**src/rtl/kamus_pkg.sv**
```systemverilog
// Shared types for the kamus core.
// Holds the decoded operation set, register names, and the load/store unit's error and state encodings.
package kamus_pkg;

   typedef enum logic [4:0] {
      ADD, SUB, SLL, SRL, SRA, SLT, SLTU, LUI, JAL, BEQ,
      LB, LH, LW, LBU, LHU, SB, SH, SW
   } operation_e;

   typedef enum logic [4:0] {
      X0,  X1,  X2,  X3,  X4,  X5,  X6,  X7,  X8,  X9,  X10, X11, X12, X13, X14, X15,
      X16, X17, X18, X19, X20, X21, X22, X23, X24, X25, X26, X27, X28, X29, X30, X31
   } register_e;

   typedef enum logic [1:0] {
      ERR_NONE       = 2'd0,
      ERR_MISALIGNED = 2'd1,
      ERR_BUS        = 2'd2,
      ERR_ILLEGAL    = 2'd3
   } lsu_err_e;

   typedef enum logic [1:0] {
      IDLE = 2'd0,
      REQ  = 2'd1,
      WAIT = 2'd2,
      RESP = 2'd3
   } lsu_state_e;

   function automatic logic is_mem_op(operation_e op);
      return (op == LB) || (op == LH) || (op == LW) || (op == LBU) ||
             (op == LHU) || (op == SB) || (op == SH) || (op == SW);
   endfunction

   function automatic logic is_store_op(operation_e op);
      return (op == SB) || (op == SH) || (op == SW);
   endfunction

endpackage

```
**src/rtl/kamus_lsu_align.sv**
```systemverilog
// Combinational lane logic for the LSU: byte enables, store-data replication,
// the misalignment flag, and load-data extraction with sign/zero extension.
module kamus_lsu_align
   import kamus_pkg::*;
(
   input  operation_e  op_i,
   input  logic [1:0]  addr_lo_i,
   input  logic [31:0] wdata_i,
   input  logic [31:0] rdata_i,
   output logic [3:0]  be_o,
   output logic [31:0] wdata_o,
   output logic        misaligned_o,
   output logic [31:0] rdata_o
);

   logic [7:0]  byte_sel;
   logic [15:0] half_sel;

   always_comb begin
      byte_sel = rdata_i[7:0];
      case (addr_lo_i)
         2'd1:    byte_sel = rdata_i[15:8];
         2'd2:    byte_sel = rdata_i[23:16];
         2'd3:    byte_sel = rdata_i[31:24];
         default: byte_sel = rdata_i[7:0];
      endcase
      half_sel = addr_lo_i[1] ? rdata_i[31:16] : rdata_i[15:0];
   end

   always_comb begin
      be_o         = 4'b0000;
      wdata_o      = 32'd0;
      misaligned_o = 1'b0;
      rdata_o      = 32'd0;
      case (op_i)
         LB, LBU, SB: be_o = 4'b0001 << addr_lo_i;
         LH, LHU, SH: begin
            be_o         = 4'b0011 << {addr_lo_i[1], 1'b0};
            misaligned_o = addr_lo_i[0];
         end
         LW, SW: begin
            be_o         = 4'b1111;
            misaligned_o = |addr_lo_i;
         end
         default: ;
      endcase
      // Store data goes out on every lane so the memory picks it up whatever be selects.
      case (op_i)
         LB:      rdata_o = {{24{byte_sel[7]}}, byte_sel};
         LBU:     rdata_o = {24'd0, byte_sel};
         LH:      rdata_o = {{16{half_sel[15]}}, half_sel};
         LHU:     rdata_o = {16'd0, half_sel};
         LW:      rdata_o = rdata_i;
         SB:      wdata_o = {4{wdata_i[7:0]}};
         SH:      wdata_o = {2{wdata_i[15:0]}};
         SW:      wdata_o = wdata_i;
         default: ;
      endcase
   end

endmodule

```
**src/rtl/kamus_lsu.sv**
```systemverilog
// Load/store unit: one transaction at a time over the L1 data-memory req/gnt/rvalid port,
// returning a formatted, tagged load result or an error cause to writeback.
module kamus_lsu
   import kamus_pkg::*;
(
   input  logic        clk_i,
   input  logic        rst_i,
   input  logic        req_valid_i,
   output logic        req_ready_o,
   input  operation_e  op_i,
   input  logic [31:0] addr_i,
   input  logic [31:0] wdata_i,
   input  register_e   rd_addr_i,
   output logic        dmem_req_o,
   output logic        dmem_we_o,
   output logic [3:0]  dmem_be_o,
   output logic [31:0] dmem_addr_o,
   output logic [31:0] dmem_wdata_o,
   input  logic        dmem_gnt_i,
   input  logic        dmem_rvalid_i,
   input  logic [31:0] dmem_rdata_i,
   input  logic        dmem_err_i,
   output logic        rsp_valid_o,
   output logic        rsp_we_o,
   output register_e   rsp_rd_addr_o,
   output logic [31:0] rsp_rdata_o,
   output lsu_err_e    rsp_err_o,
   output logic        busy_o
);

   lsu_state_e  state_q;
   operation_e  op_q;
   logic [1:0]  addr_lo_q;
   register_e   rd_q;
   logic        ready_q;
   logic        busy_q;
   logic        dmem_req_q;
   logic        dmem_we_q;
   logic [3:0]  dmem_be_q;
   logic [31:0] dmem_addr_q;
   logic [31:0] dmem_wdata_q;
   logic        rsp_valid_q;
   logic        rsp_we_q;
   register_e   rsp_rd_q;
   logic [31:0] rsp_rdata_q;
   lsu_err_e    rsp_err_q;

   logic        idle;
   operation_e  al_op;
   logic [1:0]  al_lo;
   logic [3:0]  al_be;
   logic [31:0] al_wdata;
   logic [31:0] al_rdata;
   logic        al_mis;

   // The aligner sees the incoming op while idle and the latched op afterwards.
   assign idle  = (state_q == IDLE);
   assign al_op = idle ? op_i : op_q;
   assign al_lo = idle ? addr_i[1:0] : addr_lo_q;

   kamus_lsu_align u_align (
      .op_i         (al_op),
      .addr_lo_i    (al_lo),
      .wdata_i      (wdata_i),
      .rdata_i      (dmem_rdata_i),
      .be_o         (al_be),
      .wdata_o      (al_wdata),
      .misaligned_o (al_mis),
      .rdata_o      (al_rdata)
   );

   always_ff @(posedge clk_i or posedge rst_i) begin
      if (rst_i) begin
         state_q      <= IDLE;
         op_q         <= ADD;
         addr_lo_q    <= 2'd0;
         rd_q         <= X0;
         ready_q      <= 1'b0;
         busy_q       <= 1'b0;
         dmem_req_q   <= 1'b0;
         dmem_we_q    <= 1'b0;
         dmem_be_q    <= 4'd0;
         dmem_addr_q  <= 32'd0;
         dmem_wdata_q <= 32'd0;
         rsp_valid_q  <= 1'b0;
         rsp_we_q     <= 1'b0;
         rsp_rd_q     <= X0;
         rsp_rdata_q  <= 32'd0;
         rsp_err_q    <= ERR_NONE;
      end else begin
         rsp_valid_q <= 1'b0;
         case (state_q)
            IDLE: begin
               if (req_valid_i && ready_q) begin
                  op_q      <= op_i;
                  addr_lo_q <= addr_i[1:0];
                  rd_q      <= rd_addr_i;
                  ready_q   <= 1'b0;
                  busy_q    <= 1'b1;
                  if (!is_mem_op(op_i) || al_mis) begin
                     state_q     <= RESP;
                     rsp_valid_q <= 1'b1;
                     rsp_we_q    <= 1'b0;
                     rsp_rd_q    <= rd_addr_i;
                     rsp_rdata_q <= 32'd0;
                     rsp_err_q   <= is_mem_op(op_i) ? ERR_MISALIGNED : ERR_ILLEGAL;
                  end else begin
                     state_q      <= REQ;
                     dmem_req_q   <= 1'b1;
                     dmem_we_q    <= is_store_op(op_i);
                     dmem_be_q    <= al_be;
                     dmem_addr_q  <= {addr_i[31:2], 2'b00};
                     dmem_wdata_q <= al_wdata;
                  end
               end else begin
                  ready_q <= 1'b1;
               end
            end
            REQ: begin
               if (dmem_gnt_i) begin
                  state_q    <= WAIT;
                  dmem_req_q <= 1'b0;
               end
            end
            WAIT: begin
               if (dmem_rvalid_i) begin
                  state_q     <= RESP;
                  rsp_valid_q <= 1'b1;
                  rsp_rd_q    <= rd_q;
                  if (dmem_err_i) begin
                     rsp_err_q   <= ERR_BUS;
                     rsp_we_q    <= 1'b0;
                     rsp_rdata_q <= 32'd0;
                  end else begin
                     rsp_err_q   <= ERR_NONE;
                     rsp_we_q    <= !dmem_we_q;
                     rsp_rdata_q <= dmem_we_q ? 32'd0 : al_rdata;
                  end
               end
            end
            RESP: begin
               state_q <= IDLE;
               busy_q  <= 1'b0;
               ready_q <= 1'b1;
            end
            default: state_q <= IDLE;
         endcase
      end
   end

   assign req_ready_o   = ready_q;
   assign busy_o        = busy_q;
   assign dmem_req_o    = dmem_req_q;
   assign dmem_we_o     = dmem_we_q;
   assign dmem_be_o     = dmem_be_q;
   assign dmem_addr_o   = dmem_addr_q;
   assign dmem_wdata_o  = dmem_wdata_q;
   assign rsp_valid_o   = rsp_valid_q;
   assign rsp_we_o      = rsp_we_q;
   assign rsp_rd_addr_o = rsp_rd_q;
   assign rsp_rdata_o   = rsp_rdata_q;
   assign rsp_err_o     = rsp_err_q;

endmodule

```
**config.mk**
```make
export PLATFORM = ihp-sg13g2
export DESIGN_NAME = kamus_lsu
export DESIGN_NICKNAME = d
export VERILOG_FILES = /design/src/rtl/kamus_pkg.sv /design/src/rtl/kamus_lsu_align.sv /design/src/rtl/kamus_lsu.sv
export SDC_FILE = /design/constraint.sdc
export NUM_CORES = 1
export LEC_CHECK = 0
export BUFFER_PORTS_ARGS = -buffer_cell sg13g2_buf_2
export CORE_UTILIZATION = 47
export CTS_CLUSTER_DIAMETER = 30
export DETAILED_ROUTE_END_ITERATION = 6
export GPL_TIMING_DRIVEN = 0
export PLACE_DENSITY_LB_ADDON = 0.12
export SLEW_MARGIN = 20
export SYNTH_ARGS = -nofsm -noshare
export SYNTH_HDL_FRONTEND = slang
export SYNTH_SLANG_ARGS = --single-unit
```
**constraint.sdc**
```tcl
create_clock -name clk_i -period 2.6 [get_ports clk_i]
set_input_delay 0.26 -clock clk_i [delete_from_list [all_inputs] [get_ports clk_i]]
set_output_delay 0.26 -clock clk_i [all_outputs]
set_load 0.02 [all_outputs]
```
==> flow_summary.yaml <==
cts:
  cts.repair.resized: 1
  cts_tree: "built"
  cts_hold_buffers: 0
  cts.reportedPaths.clkPinSlew_ps: 20
  htreeDepth: 5
  clock_latency_ps: 360
  root_buffer: "buf_8"
  cts.path.max_buffers: 3
  cts_inserted_buffers: 49
  postCtsSetupBuffers: 0
  clock-sinks: 125
synthesis:
  synth_top_area_share_pct: 52.4
  synth_seq_area_share_pct: 52.4
  ys.flop_type: "dfrbpq_1"
  ys_warn_count: 1
  synthCells: 611
  synthTopCellsByArea: "dfrbpq_1, mux2_1, nand2_1"
  syn_avg_cell_area_sq_um: 19.1
  post_synth_num_cell_types: 38
  ys_seq_elements: 125
  yosysTopAreaCell: "dfrbpq_1"
  netlist_area_sq_um: 11700
finish:
  diodes: 0
  layout-drive-gt1-share_pct: 34.7
  syn_to_final_growth_pct: 33.7
  design_area_sq_um: 15600
  nNetsFinal: 1051
  nFillCells: 1192
floorplan:
  fp-row-count: 41
  io_pins: 225
  tap_cells: 0
  die-area_sq_um: 37100
  die_x_um: 193
  start_util_pct: 48.0
  core_sq_um: 24300
  die_y_um: 193
timing:
  fin_crit_sh_pct: 93.2
  finalSetupViolations: 0
  clock.fmax_ghz: 0.413
  drv_fanout: 1
  slew_violations: 0
  worst_slack_ps: 176
  skew_ps: 4.45
  fin_crit_ps: 2420
  hold_viol_final: 0
  slew_headroom_pct: 81.5
  worstMarginPinSlew_ps: 463
  rsz0062_at_grt: "no"
grt:
  grtUsageTotal_pct: 10.8
  grt_max_degree: 17
  overflow: 0
  grt_pass1_vias: 6111
  grt_pass1_wl_um: 45100
  antenna_found_initial: 0
place:
  dpl.hpwl_um: 24100
  dpl_cell_area_sq_um: 14100
  post-place-ws_ps: -50.3
  io_buffers: 220
  gp_congestion: 0.548
routing:
  postRouteWirelength_um: 30400
  route.vias.total: 5733
  firstDrtPassIters: 4
  detail_route.wl_per_cell_um: 32.3
  via_per_inst: 6.10
  postRouteAntennaNets: 0
  dr.first_iter.drc_count: 257
  post-route-drc-count: 0
critical_path:
  arrival_ps: 2650
  crit_fanout: 8
  path_common_cell: "buf_8"
  path_class: "reg2reg"
  crit_path_cell_trace: "buf_8 -> or2_2 -> buf_8 -> buf_1 -> buf_8 -> buf_1 -> nor2_1 -> buf_2 -> and3_1 -> a21oi_1 -> buf_4 -> buf_8 -> buf_2 -> buf_8 -> buf_1 -> nand2_1 -> o21ai_1"
  slowest_stage: "buf_1"
  start_kind: "flop"
  crit_path_max_incr_delay_ps: 220
  endpoint_kind: "flop"
  reg2reg_depth: 17
  required_ps: 2830
power_and_ir_drop:
  p_per_area_nw_per_um2: 570
  clock_power_share_pct: 28.8
  p_int_mw: 6.58
  ir_worst_vdd_mv: 13.6
  p_seq_share_pct: 42.0
  leakage_nw: 679
  switchingPower_mw: 2.32
  combPwrFrac_pct: 29.2
  power_switching_share_pct: 26.1
  power_mw: 8.90
job:
  cap_violations: 0
worst_hold_path:
  hold_depth: 2
  hold_class: "in2reg"
outcome:
  status: "finished, violations left"
  violations: "max-fanout violations"
==> synth_stat cells (14+ instances only) <==
library cell,instances
dfrbpq_1,125
nand2_1,83
mux2_1,71
a21o_1,39
buf_1,15
and2_1,14
a21oi_1,42
o21ai_1,62
buf_8,20
nand3_1,17
inv_1,18
==> layer usage <==
layer   up-vias  global-route usage [%]  wire (um)
Metal5        -                       0          8
Metal4        2                   0.108        958
Metal3      139                    17.3      13600
Metal2     2699                    26.9      15800
Metal1     2893                       -          -
==> worst max-delay path, delay by kind of cell (launching register included) <==
kind / cells / cell delay (ps)
and+or+nand+nor: 4 / 390
AOI/OAI and AO/OA: 2 / 140
buffers and inverters: 11 / 1570
DFF: 1 / 180
==> power by group through the flow <==
stage               Sequential (mW)  Combinational [mW]  Clock [mW]
finish                         3.74                2.60        2.56
global route                   3.80                2.80        2.68
CTS                            3.75                2.61        2.58
detailed placement             3.76                2.60           0
global placement               3.75                2.50           0
floorplan                      4.02                1.40           0
==> sequential cells by signal, summed over array words and instances, names as in the netlist <==
signal         count
dmem_wdata_o      32
rsp_rdata_o       32
dmem_addr_o       30
op_q               5
rd_q               5
rsp_rd_addr_o      5
dmem_be_o          4
addr_lo_q          2
rsp_err_o          2
state_q            2
busy_o             1
dmem_req_o         1
dmem_we_o          1
req_ready_o        1
rsp_valid_o        1
rsp_we_o           1
==> final timing paths <==
check | end | slack (ps) | from
max | dmem_wdata_o[30]$_DFFE_PP0P_ | 180 | state_q[1]$_DFFE_PP0P_
min | dmem_req_o$_DFFE_PP0P_ | 50 | dmem_gnt_i
max reg2reg | dmem_wdata_o[30]$_DFFE_PP0P_ | 180 | state_q[1]$_DFFE_PP0P_
min reg2reg | dmem_wdata_o[18]$_DFFE_PP0P_ | 280 | dmem_wdata_o[18]$_DFFE_PP0P_
max in group asynchronous | rsp_rdata_o[6]$_DFFE_PP0P_ | 1680 | rst_i
min in group asynchronous | rsp_rdata_o[24]$_DFFE_PP0P_ | 330 | rst_i
==> kinds of logic after synthesis <==
logic type	share of synthesized area [%]
simple gates	12.6
compound gates	14.7
flops	52.4
mux	12.0
buf+inv	7.91
xor+xnor	0.249
other cells	0.0622
==> metrics by stage <==
step	setup TNS, ps	hold WS, ps	util, %	std cells
after floorplan	0	299	-	612
after global placement	0	272	56.2	832
after detailed placement	-685	275	57.9	888
after CTS	0	39.4	64.2	940
after global routing	0	36.1	64.2	940
final	0	53.8	64.2	940
==> cell usage in the layout (no fill, tap or decap), types with 14 or more instances in the layout <==
cell / n
a21o_1: 39
a21oi_1: 42
and2_1: 14
buf_1: 68
buf_16: 17
buf_2: 229
buf_8: 53
dfrbpq_1: 125
inv_1: 20
mux2_1: 71
nand2_1: 83
nand3_1: 17
o21ai_1: 62
==> layout make-up <==
| cell class | instances | area, sq um | area share, % |
|---|---|---|---|
| Sequential cell | 125 | 6120 | 39.2 |
| Clock inverter | 3 | 16.3 | 0.105 |
| Clock buffer | 49 | 1500 | 9.63 |
| Buffer | 50 | 797 | 5.10 |
| Timing Repair Buffer | 276 | 2410 | 15.4 |
| Tie cell | 2 | 14.5 | 0.0930 |
| Multi-Input combinational cell | 415 | 4620 | 29.6 |
| Inverter | 20 | 129 | 0.825 |
Note: power is estimated with default switching activity, not from simulation.
